==> src/rtl/npc_ras_unit.sv <==
// npc_ras_unit -- next-PC unit with an optional circular return-address stack.
//
// Holds the architectural PC and picks the next fetch address from npc_op:
//   000 SEQ  pc+4
//   001 BR   br_taken ? pc+4+(sext(imm[15:0])<<2) : pc+4
//   010 J    {pc[W-1:28], imm, 2'b00}
//   011 JR   {rs_addr[W-1:2], 2'b00}
//   100 CALL J target, push pc+4
//   101 RET  pop top if RAS non-empty, else JR target
//   11x      treated as SEQ
//
// Build option: define NPC_RAS_EN to build the RAS. Without it CALL acts as J,
// RET acts as JR, ras_empty=1, ras_full=0 and RAS_DEPTH is unused.
//
// Ports:
//   clk        rising-edge clock
//   PcReSet    async active-high reset (pc=RESET_VEC, RAS cleared)
//   stall      hold pc and RAS
//   npc_op     operation code
//   br_taken   branch condition (BR only)
//   imm        jump index / branch offset in [15:0]
//   rs_addr    register-jump target
//   pc         current PC
//   pc_plus4   pc+4 (link value)
//   ras_empty  RAS count == 0
//   ras_full   RAS count == RAS_DEPTH
module npc_ras_unit #(
  parameter int          WIDTH     = 32,
  parameter logic [31:0] RESET_VEC = 32'h0040_0000,
  parameter int          RAS_DEPTH = 4
) (
  input  logic             clk,
  input  logic             PcReSet,
  input  logic             stall,
  input  logic [2:0]       npc_op,
  input  logic             br_taken,
  input  logic [25:0]      imm,
  input  logic [WIDTH-1:0] rs_addr,
  output logic [WIDTH-1:0] pc,
  output logic [WIDTH-1:0] pc_plus4,
  output logic             ras_empty,
  output logic             ras_full
);

  localparam logic [2:0] OP_SEQ  = 3'b000;
  localparam logic [2:0] OP_BR   = 3'b001;
  localparam logic [2:0] OP_J    = 3'b010;
  localparam logic [2:0] OP_JR   = 3'b011;
  localparam logic [2:0] OP_CALL = 3'b100;
  localparam logic [2:0] OP_RET  = 3'b101;

  localparam logic [WIDTH-1:0] RST_PC = WIDTH'(RESET_VEC);

  logic [WIDTH-1:0] br_off, br_tgt, j_tgt, jr_tgt, npc;
  logic [WIDTH-1:0] ras_top;
  logic             ras_hit;

  assign pc_plus4 = pc + WIDTH'(4);
  assign br_off   = {{(WIDTH-18){imm[15]}}, imm[15:0], 2'b00};
  assign br_tgt   = pc_plus4 + br_off;
  assign j_tgt    = {pc[WIDTH-1:28], imm, 2'b00};
  assign jr_tgt   = {rs_addr[WIDTH-1:2], 2'b00};

`ifdef NPC_RAS_EN
  localparam int AW = $clog2(RAS_DEPTH);
  localparam int CW = $clog2(RAS_DEPTH + 1);
  localparam logic [CW-1:0] CNT_MAX = CW'(RAS_DEPTH);

  logic [RAS_DEPTH-1:0][WIDTH-1:0] mem;
  logic [AW-1:0]                   wp, wp_dec;
  logic [CW-1:0]                   cnt;
  logic                            push;

  // wp points at the next free slot, so the top lives one below it
  assign wp_dec    = wp - AW'(1);
  assign ras_top   = mem[wp_dec];
  assign ras_empty = (cnt == '0);
  assign ras_full  = (cnt == CNT_MAX);
  assign push      = (npc_op == OP_CALL);
  assign ras_hit   = (npc_op == OP_RET) && !ras_empty;

  always_ff @(posedge clk or posedge PcReSet) begin
    if (PcReSet) begin
      mem <= '0;
      wp  <= '0;
      cnt <= '0;
    end else if (!stall) begin
      if (push) begin
        // full push overwrites the oldest slot: wp has wrapped onto it
        mem[wp] <= pc_plus4;
        wp      <= wp + AW'(1);
        if (!ras_full) cnt <= cnt + CW'(1);
      end else if (ras_hit) begin
        wp  <= wp_dec;
        cnt <= cnt - CW'(1);
      end
    end
  end
`else
  assign ras_top   = '0;
  assign ras_hit   = 1'b0;
  assign ras_empty = 1'b1;
  assign ras_full  = 1'b0;
`endif

  always_comb begin
    npc = pc_plus4;
    case (npc_op)
      OP_SEQ:  npc = pc_plus4;
      OP_BR:   npc = br_taken ? br_tgt : pc_plus4;
      OP_J:    npc = j_tgt;
      OP_JR:   npc = jr_tgt;
      OP_CALL: npc = j_tgt;
      OP_RET:  npc = ras_hit ? ras_top : jr_tgt;
      default: npc = pc_plus4;
    endcase
  end

  always_ff @(posedge clk or posedge PcReSet) begin
    if (PcReSet)     pc <= RST_PC;
    else if (!stall) pc <= npc;
  end

endmodule

==> config.mk <==
export PLATFORM = asap7
export DESIGN_NAME = npc_ras_unit
export DESIGN_NICKNAME = d
export VERILOG_FILES = /design/src/rtl/npc_ras_unit.sv
export SDC_FILE = /design/constraint.sdc
export NUM_CORES = 1
export LEC_CHECK = 0
export ABC_AREA = 1
export BUFFER_PORTS_ARGS = -buffer_cell BUFx2_ASAP7_75t_R
export CORE_MARGIN = 1.2
export CORE_UTILIZATION = 49
export CORNER = WC
export CTS_CLUSTER_DIAMETER = 30
export CTS_CLUSTER_SIZE = 12
export DETAILED_ROUTE_END_ITERATION = 12
export GPL_TIMING_DRIVEN = 0
export MAX_ROUTING_LAYER = M5
export PLACE_DENSITY = 0.82
export RECOVER_POWER = 25
export SLEW_MARGIN = 20
export SYNTH_ARGS = -nofsm -noshare
export SYNTH_HDL_FRONTEND = slang
export SYNTH_SLANG_ARGS = --single-unit
==> constraint.sdc <==
# times in ps, capacitances in fF
create_clock -name clk -period 1690 [get_ports clk]
set_input_delay 507 -clock clk [delete_from_list [all_inputs] [get_ports clk]]
set_output_delay 507 -clock clk [all_outputs]
set_load 2 [all_outputs]
## Word-level counts from Yosys, hierarchy flattened

Cells that the tools add are included.

| word-level totals | value |
|---|---|
| input bits | 65 |
| output and inout bits | 66 |
| register bits after elaboration | 32 |

| cells by class | value |
|---|---|
| bitwise operators | 2 |
| add/sub/neg operators | 2 |
| reduce and logical (&&, ||, !) cells | 3 |
| muxes and demuxes | 2 |
| equality and inequality tests | 5 |

Operators by type and width:

| operator | number |
|---|---|
| $pmux 32 s3 | 1 |
| $add 32x3->32 const B | 1 |
| $add 32x32->32 | 1 |
| $mux 32 | 1 |
| $eq 3x2->1 const B | 2 |
| $eq 3x3->1 const B | 2 |
| $reduce_or 2->1 | 2 |
| $eq 3x1->1 const B | 1 |
| $not 1->1 | 2 |
| $reduce_and 2->1 | 1 |

## Longest topological paths before layout

Gate-level depths: netlist (run 1).

| depth | value |
|---|---|
| depth after elaboration | 4 |
| mapped depth | 18 |
| gate-level depth less buffers | 17 |

## Least setup slack after synthesis (run 1)

OpenSTA, ideal clock, no wires.

| timing | value |
|---|---|
| kind | reg-to-output |
| start point | register pc[2] |
| end point | output pc_plus4[31] |
| data required time | 1183.0 ps |
| path slack | 690.2 ps |
| arrival | 492.8 ps |
| cell stages (with the launch flop) | 8 |
| path through | DFFASRHQNx1 -> NOR2x2 -> NAND2x2 -> NOR2x2 -> NAND2x2 -> NOR2x1 -> AND2x2 -> XOR2x2 |

| between the ends | value |
|---|---|
| word-level cells in the longest chain between the ends | 1 |

RTL lines:

| what | RTL line | text |
|---|---|---|
| start, declared | 39 | `output logic [WIDTH-1:0] pc,` |
| start signal, assigned | 121 | `else if (!stall) pc <= npc;` |
| $add 32x3->32 | 58 | `assign pc_plus4 = pc + WIDTH'(4);` |
| end, declared | 40 | `output logic [WIDTH-1:0] pc_plus4,` |

Every way passes these cells.

## Final worst setup path (run 1)

| timing | value |
|---|---|
| start point | register pc[6] |
| end point | output pc_plus4[29] |

The elaborated chain is that of the path after synthesis.

==> metrics, run 1 <==
outcome=completed; CP peak stage delay=126 ps; Cell Area, Placed=104 sq um; ys async rst share=1.00; fin nets=1053; Crit. End Element=output pin; post-CTS resize count=0; critical path's most frequent cell=NOR2x1; Initial Util=0.506; period utilization=0.709; RSZ-0062 raised after global routing=false; area grow syn2layout=15.7%; chip width=16.0 um; Lkg Pwr=959 nW; initial DRC count=156; Die Height=16.0 um; setup TNS=0 ps; setup violators final=0; CP startpoint=pc[6]$_DFFE_PP0N_; CTS tree=done; ys flop type=DFFASRHQNx1; vias in the first global route=7408; Slew Limit Headroom=0.522; Yosys top cell area share=0.126; Worst R2R Path Depth=14; minimum hold slack=109 ps; # Post-CTS Setup Buffers=0; crit path time final=1198 ps; die area=255 sq um; Via Count=7924; Antenna diodes=0; Bufs and invs on worst path=1; first-pass GRT wire length=3830 um; r2r startpoint=pc[2]$_DFFE_PP0N_; overall power=0.146 mW; Synth area leaders=DFFASRHQNx1 13%, OAI21x1 11%, AOI21x1 10%; Max Transition Viols Final=0; Synthesis Warnings=1; Synth cell types=44; Synth top cells by count=128 x INVx1, 93 x NAND2x1, 87 x NOR2x1, 87 x OAI21x1, 78 x AOI21x1; max-capacitance violation count=0; Setup crit start kind=register; most numerous cell in the Yosys netlist=INVx1; largest net degree at the start of global routing=14; post-synthesis sequential area ratio=0.126; routed vias/inst=7.30; Avg WL per Cell=2.29 um; Post-Route Skew=4.83 ps; Num CTS Buffers=5; Buffers on Ports=120; worst path required time=1183 ps; Top reg by flops=pc; final hold vios=0; Worst Tran Pin Value=153 ps; CP cell instances=NOR2x1 -> NAND2x1 -> NOR2x1 -> NAND2x1 -> NOR2x1 -> NAND2x1 -> NOR2x1 -> NOR2x1 -> BUFx2; depth of the CTS H-tree=2; cell area power density=1390 nW/um^2; top cell family by delay on the critical path=simple AND/OR/NAND/NOR gates; Post-Synthesis Cells=823; post-route cell area=105 sq um; GP Congestion=0.694; buffer depth of the longest clock path=2; reg2reg setup slack=880 ps; Worst Hold Path Cells=1; Seq cells post-synth=30; Core Footprint=179 sq um; Ports=131; Yosys top cell by area=DFFASRHQNx1; Sink Count=30; Syn Area/Cell=0.110 sq um; hold buffers post-CTS=0; total gr overflow=0; layout cell share with drive strength beyond 1=0.317; DP HPWL=2070 um; Routed WL=2480 um; registers with the most flip-flops=pc (30); Global Route Usage Sum=0.151; clock-pin slew on the worst setup and hold paths=32 ps; data arrival time of the worst path=691 ps; Post-Synthesis Cell Area=90.4 sq um; hold_sp=pc[7]$_DFFE_PP0N_; peak supply drop=0.398 mV; worst setup path class=reg2out; Hold Path Class=reg2reg; Reg-to-Reg End=pc[17]$_DFFE_PP0N_; critical path peak fanout=5; CTS root buf=BUFx4; hold endpoint=pc[7]$_DFFE_PP0N_; CP max-delay cell=DFFASRHQNx1; Pre-antenna DRT Iters=4; Max Fclk=834 MHz; Clock Latency Late Sink=84 ps; FP Rows=49; max reg flops=30; DRC viols=0; Antenna Nets Post-Route=0
metrics by stage:
step                worst slack, ps   util  instances
CTS                             495  0.587       1085
global route                    467  0.586       1085
finish                          492  0.586       1085
global placement                597  0.579       1075
detailed placement              595  0.582       1077
floorplan                       690      -        857
report_power, final:
part / switching, mW / internal (mW) / leakage (nW)
clock network: 0.00649 / 0.00810 / 16.7
logic: 0.0647 / 0.0424 / 866
registers: 0.00408 / 0.0188 / 77.0
cells by family after synthesis:
group	share of synthesized area
flip-flops	0.126
other	0.000968
XOR/XNOR	0.0640
AND/OR/NAND/NOR	0.330
adder cells (fa/ha/maj)	0.00597
AO/OA/AOI/OAI	0.371
buffers and inverters	0.102
placed cells by master (no fill, tap or decap), types with 2 or more instances in the layout:
cell type / instances
NOR3x1: 12
AO21x1: 48
TIEHIx1: 31
NAND2x1: 93
AOI21x1: 78
OA21x2: 23
OR2x2: 3
AOI221x1: 7
OAI21x1: 87
OR3x1: 6
BUFx2: 152
DFFASRHQNx1: 30
BUFx3: 2
XOR2x2: 30
FAx1: 2
TIELOx1: 5
AO221x1: 20
AND4x1: 2
INVx2: 7
AND3x1: 10
BUFx6f: 2
INVx1: 128
AOI22x1: 5
NOR2x1: 87
BUFx4: 8
NAND3x1: 18
NAND2x2: 11
XNOR2x2: 5
OA211x2: 2
AO32x1: 3
NOR2x2: 19
OA22x2: 11
AND2x2: 27
worst register-to-register path, delay by kind of cell, from the launching register on:
kind,cells,stage delay (ps)
simple gates,7,333
compound gates,4,134
flops,1,126
xor+xnor,2,114
buf+inv,1,74
routing by layer:
| metal | GRT usage | routed length (um) | vias to the layer above |
|---|---|---|---|
| M7 | - | 0 | - |
| M6 | - | 0 | 0 |
| M5 | 0.0307 | 90 | 0 |
| M4 | 0.0331 | 294 | 75 |
| M3 | 0.232 | 1180 | 597 |
| M2 | 0.266 | 917 | 4254 |
| M1 | - | - | 2998 |
final cells by class:
type	count	area, sq um
clock buffers	8	0.962
repair buffers	122	8.89
plain buffers	38	3.12
tie cells	36	1.57
fillers	1025	74.0
well taps	98	2.86
multi-input cells	617	69.7
flip-flops and latches	30	11.4
inverters	136	6.09
worst max-delay path by stage:
stage | slack (ps) | to | depth (start not counted)
CTS | 495 | pc_plus4[29] | 9
detailed placement | 595 | pc_plus4[29] | 9
floorplan | 690 | pc_plus4[31] | 7
global placement | 597 | pc_plus4[29] | 9
finish | 492 | pc_plus4[29] | 9
global route | 467 | pc_plus4[29] | 9
No activity file was read; power rests on OpenSTA's default activity.
==> run 2: changes to the inputs <==
--- a/config.mk
+++ b/config.mk
@@ -15,7 +15,7 @@
 export DETAILED_ROUTE_END_ITERATION = 12
 export GPL_TIMING_DRIVEN = 0
 export MAX_ROUTING_LAYER = M5
-export PLACE_DENSITY = 0.82
+export PLACE_DENSITY = 0.85
 export RECOVER_POWER = 25
 export SLEW_MARGIN = 20
 export SYNTH_ARGS = -nofsm -noshare
==> constraint.sdc (replaced) <==
# times in ps, capacitances in fF
create_clock -name clk -period 965 [get_ports clk]
set_input_delay 289.5 -clock clk [delete_from_list [all_inputs] [get_ports clk]]
set_output_delay 289.5 -clock clk [all_outputs]
set_load 2 [all_outputs]
==> run 2 against run 1 <==
Net effect: sequential power is 74% higher; flip-flop and latch count stayed put; critical path type unchanged; critical endpoint unchanged; critical path depth stayed put.
==> metrics, run 2 (synthesis results as in run 1) <==
final hold vios=0 (unchanged); Top reg by flops=pc; crit path time final=943 ps; area grow syn2layout=16.4%; Global Route Usage Sum=0.149 (-0.00152); critical path's most frequent cell=NOR2x1; Core Footprint=179 sq um (unchanged); critical path peak fanout=5 (unchanged); chip width=16.0 um (unchanged); Buffers on Ports=120 (unchanged); Num CTS Buffers=5 (unchanged); total gr overflow=0 (unchanged); top cell family by delay on the critical path=simple AND/OR/NAND/NOR gates; Antenna diodes=0 (unchanged); vias in the first global route=7392 (-0.22%); fin nets=1060 (+0.66%); Max Transition Viols Final=0 (unchanged); initial DRC count=151 (-3.2%); minimum hold slack=106 ps (-3.09 ps); CP peak stage delay=121 ps (-5 ps); peak supply drop=0.757 mV (+90%); Clock Latency Late Sink=84 ps (about the same); most common cell after layout, fill and taps aside=BUFx2; period utilization=0.978; worst path required time=676 ps (-508 ps); commonest non-fill, non-tap cells in the layout=158 x BUFx2, 128 x INVx1, 92 x NAND2x1; Post-Route Skew=5.70 ps (+0.866 ps); layout cell share with drive strength beyond 1=0.323 (+0.00582); data arrival time of the worst path=654 ps (-38 ps); Setup crit start kind=register; Avg WL per Cell=2.30 um (+0.44%); Hold Path Class=reg2reg; CTS tree=done; Initial Util=0.506 (unchanged); GP Congestion=0.692 (-0.30%); Via Count=7892 (-0.40%); first-pass GRT wire length=3800 um (-0.81%); buffer depth of the longest clock path=2 (unchanged); Die Height=16.0 um (unchanged); CTS root buf=BUFx4; Lkg Pwr=971 nW (+1.2%); registers with the most flip-flops=pc (30); # fillers=1002 (-2.2%); hold buffers post-CTS=0 (unchanged); DP HPWL=2090 um (+0.74%); depth of the CTS H-tree=2 (unchanged); max-capacitance violation count=0 (unchanged); FF+latch area=11.4 sq um (unchanged); CP cell instances=NOR2x1 -> NAND2x2 -> NOR2x1 -> NAND2x1 -> NOR2x1 -> NAND2x1 -> NOR2x1 -> NOR2x1 -> BUFx2; Routed WL=2510 um (+1.1%); setup violators final=0 (unchanged); routed vias/inst=7.23 (-1.0%); Max Fclk=1060 MHz; max reg flops=30 (unchanged); RSZ-0062 raised after global routing=false; Worst Tran Pin Value=152 ps (-0.589 ps); Crit. End Element=output pin; setup TNS=0 ps (unchanged); Pre-antenna DRT Iters=4 (unchanged); Slew Limit Headroom=0.524 (+0.00184); Antenna Nets Post-Route=0 (unchanged); Ports=131 (unchanged); clock-pin slew on the worst setup and hold paths=35 ps (+3 ps); die area=255 sq um (unchanged); DRC viols=0 (unchanged); FP Rows=49 (unchanged); outcome=completed; largest net degree at the start of global routing=14 (unchanged); CP max-delay cell=DFFASRHQNx1; Sink Count=30 (unchanged); Bufs and invs on worst path=1 (unchanged); cell area power density=2440 nW/um^2 (+75%); multi-input logic area=69.8 sq um (about the same); worst setup path class=reg2out
run 2: routing by layer:
metal  global-route usage  wire length (um)  vias to the layer above
M7                      -                 0                        -
M6                      -                 0                        0
M5                 0.0282                93                        0
M4                 0.0349               299                       81
M3                  0.236              1220                      572
M2                  0.257               898                     4227
M1                      -                 -                     3012
run 2: layout make-up:
type | count | area share
tie | 36 | 0.0150
tap | 98 | 0.0272
multi-input combinational | 617 | 0.663
inverter | 136 | 0.0579
sequential | 30 | 0.108
buffer | 38 | 0.0296
clock buffer | 8 | 0.00914
timing repair buffer | 129 | 0.0901
run 2: final timing paths:
| kind | endpoint | slack (ps) | cells past startpoint | startpoint |
|---|---|---|---|---|
| max | pc_plus4[29] | 22 | 9 | pc[7]$_DFFE_PP0N_ |
| min | pc[7]$_DFFE_PP0N_ | 106 | 1 | pc[7]$_DFFE_PP0N_ |
| max reg2reg | pc[23]$_DFFE_PP0N_ | 145 | 15 | pc[2]$_DFFE_PP0N_ |
| min reg2reg | pc[7]$_DFFE_PP0N_ | 106 | 1 | pc[7]$_DFFE_PP0N_ |
| max in group asynchronous | pc[22]$_DFFE_PP1N_ | 593 | 3 | PcReSet |
| min in group asynchronous | pc[2]$_DFFE_PP0N_ | 219 | 2 | PcReSet |
run 2: stage by stage:
step / cells / worst slack (ps) / cell area, sq um / utilization / power (mW)
finish: 1092 / 21.6 / 105 / 0.589 / 0.257
global placement: 1075 / 97.9 / 103 / 0.579 / 0.226
detailed placement: 1077 / 92.1 / 104 / 0.581 / 0.228
CTS: 1085 / 0.130 / 105 / 0.587 / 0.254
floorplan: 857 / 183 / 91.9 / - / 0.192
global route: 1092 / 6.92 / 105 / 0.589 / 0.266
run 2: power breakdown:
group | switching (mW) | internal, mW | leakage [nW] | total, mW
Sequential | 0.00703 | 0.0330 | 77.0 | 0.0401
Clock | 0.0120 | 0.0142 | 16.7 | 0.0262
Combinational | 0.114 | 0.0753 | 877 | 0.190
run 2: worst reg2reg max path, delay by kind of cell (launching register included):
| kind | cells | stage delay [ps] |
|---|---|---|
| DFF | 1 | 131 |
| buffers and inverters | 1 | 72 |
| xor gates and xnor gates | 2 | 117 |
| and+or+nand+nor | 8 | 350 |
| AOI/OAI and AO/OA | 4 | 121 |
run 2: timing repair:
item,4_1_cts,5_1_grt
endpoints found under the setup margin,1,3
pin swaps,0,1
resized for setup,1,0
setup buffers,0,7
==> run 3: changes to the inputs <==
--- a/config.mk
+++ b/config.mk
@@ -7,15 +7,17 @@
 export LEC_CHECK = 0
 export ABC_AREA = 1
 export BUFFER_PORTS_ARGS = -buffer_cell BUFx2_ASAP7_75t_R
+export CELL_PAD_IN_SITES_DETAIL_PLACEMENT = 0
+export CELL_PAD_IN_SITES_GLOBAL_PLACEMENT = 1
 export CORE_MARGIN = 1.2
-export CORE_UTILIZATION = 49
+export CORE_UTILIZATION = 40
 export CORNER = WC
 export CTS_CLUSTER_DIAMETER = 30
 export CTS_CLUSTER_SIZE = 12
 export DETAILED_ROUTE_END_ITERATION = 12
 export GPL_TIMING_DRIVEN = 0
 export MAX_ROUTING_LAYER = M5
-export PLACE_DENSITY = 0.85
+export PLACE_DENSITY = 0.89
 export RECOVER_POWER = 25
 export SLEW_MARGIN = 20
 export SYNTH_ARGS = -nofsm -noshare
==> run 3 against run 2 <==
Net effect: combinational power is essentially flat; non-clock buffer count shrank 1; global-route usage shrank 1.6 points; critical path depth is the same; clock-buffer cell count shrank 1; critical path type unchanged; critical endpoint unchanged; largest cell class unchanged; largest power group unchanged.
==> metrics, run 3 (synthesis results as in run 1) <==
Clk pwr share=0.079 (-0.023); CP max-delay cell=DFFASRHQNx1; Psw=0.132 mW (-0.98%); Antenna diodes=0 (unchanged); Top reg by flops=pc; M4 wire len=202 um (-32%); total gr overflow=0 (unchanged); Global Route Usage Sum=0.133 (-0.0163); Crit. End Element=output pin; largest net degree at the start of global routing=15 (+1); Flop pwr share=0.160 (+0.004); critical path peak fanout=5 (unchanged); Comb pwr share=0.761 (+0.019); most common cell after layout, fill and taps aside=BUFx2; Clock Latency Late Sink=84 ps (about the same); Antenna Nets Post-Route=0 (unchanged); max reg flops=30 (unchanged); FP Rows=55 (+12%); die area=304 sq um (+19%); first-pass GRT wire length=3880 um (+2.2%); Switching Fraction=0.528 (+0.00876); hold buffers post-CTS=0 (unchanged); CP peak stage delay=119 ps (-2 ps); max-capacitance violation count=0 (unchanged); setup TNS=0 ps (unchanged); Post-Route Skew=5.22 ps (-0.484 ps); post-route cell area=105 sq um (about the same); outcome=completed; setup violators final=0 (unchanged); cell area power density=2370 nW/um^2 (-2.6%); Buffers on Ports=120 (unchanged); Max Transition Viols Final=0 (unchanged); Setup crit start kind=register; layout cell share with drive strength beyond 1=0.322 (-0.00137); chip width=17.4 um (+9.1%); final hold vios=0 (unchanged); commonest non-fill, non-tap cells in the layout=158 x BUFx2, 128 x INVx1, 92 x NAND2x1; data arrival time of the worst path=644 ps (-10 ps); Sink Count=30 (unchanged); Via Count=7861 (-0.39%); Slew Limit Headroom=0.531 (+0.00712); Avg WL per Cell=2.35 um (+2.1%); DR WL M3=1240 um (+1.4%); Num CTS Buffers=5 (unchanged); DP HPWL=2180 um (+4.3%); final non-filler cell total=1102 (+0.92%); placed insts=1089 (+1.1%); vias in the first global route=7211 (-2.4%); Lkg Pwr=964 nW (-0.78%); Int Power=0.117 mW (-4.4%); area grow syn2layout=16.4% (about the same); Worst Tran Pin Value=150 ps (-2.28 ps); CP cell instances=NOR2x1 -> NAND2x2 -> NOR2x1 -> NAND2x1 -> NOR2x1 -> NAND2x1 -> NOR2x1 -> NOR2x1 -> BUFx2; buffer depth of the longest clock path=2 (unchanged); worst setup path class=reg2out; worst path required time=676 ps (about the same); CTS tree=done; depth of the CTS H-tree=2 (unchanged); Die Height=17.4 um (+9.1%); top layer in use=M5; Pre-antenna DRT Iters=4 (unchanged); period utilization=0.968 (-0.00994); Ports=131 (unchanged); WL M2=1070 um (+19%); Max Fclk=1070 MHz (+1.0%); Cell Area, Placed=104 sq um (+0.39%); crit path time final=934 ps (-9.59 ps); critical path's most frequent cell=NOR2x1; routed vias/inst=7.13 (-1.3%); Core Footprint=222 sq um (+24%); DRC viols=0 (unchanged); fin nets=1059 (-0.094%); # fillers=1276 (+27%); initial DRC count=177 (+17%); Finished Core Util=0.474 (-0.116); registers with the most flip-flops=pc (30); GP Congestion=0.654 (-5.4%); Routed WL=2590 um (+3.0%); RSZ-0062 raised after global routing=false; CTS root buf=BUFx4; Hold Path Class=reg2reg; Initial Util=0.407 (-0.0992); peak supply drop=0.590 mV (-22%); clock-pin slew on the worst setup and hold paths=32 ps (-3 ps); minimum hold slack=105 ps (-0.813 ps)
[run 3: cell types whose count changed in the layout (fill, tap and decap cells not counted), sizes merged]
cell | before | now
BUF | 175 | 173
[run 3: layer usage]
| metal | track usage | up-vias |
|---|---|---|
| M7 | - | - |
| M6 | - | 0 |
| M5 | 0.0212 | 0 |
| M4 | 0.0192 | 70 |
| M3 | 0.204 | 470 |
| M2 | 0.252 | 4312 |
| M1 | - | 3009 |
[run 3: critical path, delay by kind of cell (launching register included)]
family | cells | cell delay, ps
simple gates | 8 | 386
flops | 1 | 119
buf+inv | 1 | 50
[run 3: power groups by stage]
stage,Combinational (mW),Clock (mW),Sequential (mW)
floorplan,0.153,0,0.0399
detailed placement,0.188,0,0.0409
CTS,0.189,0.0202,0.0402
global placement,0.186,0,0.0409
finish,0.190,0.0198,0.0400
global route,0.199,0.0214,0.0404
[run 3: path summary, 6_finish.rpt]
| check | slack, ps | to | from | cells after the start |
|---|---|---|---|---|
| setup / recovery | 31 | pc_plus4[29] | pc[7]$_DFFE_PP0N_ | 9 |
| hold / removal | 105 | pc[7]$_DFFE_PP0N_ | pc[7]$_DFFE_PP0N_ | 1 |
| setup reg to reg | 157 | pc[23]$_DFFE_PP0N_ | pc[2]$_DFFE_PP0N_ | 15 |
| hold reg to reg | 105 | pc[7]$_DFFE_PP0N_ | pc[7]$_DFFE_PP0N_ | 1 |
| max in group asynchronous | 616 | pc[22]$_DFFE_PP1N_ | PcReSet | 3 |
| min in group asynchronous | 216 | pc[2]$_DFFE_PP0N_ | PcReSet | 2 |
[run 3: through the flow]
stage / power [mW] / setup WS (ps)
after floorplan: 0.192 / 183
after global placement: 0.227 / 94.6
after detailed placement: 0.229 / 93.1
after CTS: 0.249 / 5.93
after global routing: 0.261 / 7.11
final: 0.250 / 31.2
[run 3: cell type report]
| class | instances | area [sq um] | share of cell area |
|---|---|---|---|
| timing repair buffer | 128 | 9.40 | 0.0894 |
| tie | 36 | 1.57 | 0.0150 |
| multi-input combinational | 617 | 69.8 | 0.663 |
| tap | 110 | 3.21 | 0.0305 |
| inverter | 136 | 6.09 | 0.0579 |
| buffer | 38 | 3.12 | 0.0297 |
| clock buffer | 7 | 0.656 | 0.00624 |
| sequential | 30 | 11.4 | 0.108 |
[run 3: repair_timing]
| item | 4_1_cts | 5_1_grt |
|---|---|---|
| setup buffers | 0 | 6 |
| setup endpoints to repair | 1 | 3 |
| pin swaps | 0 | 1 |
| gates resized for setup | 1 | 0 |
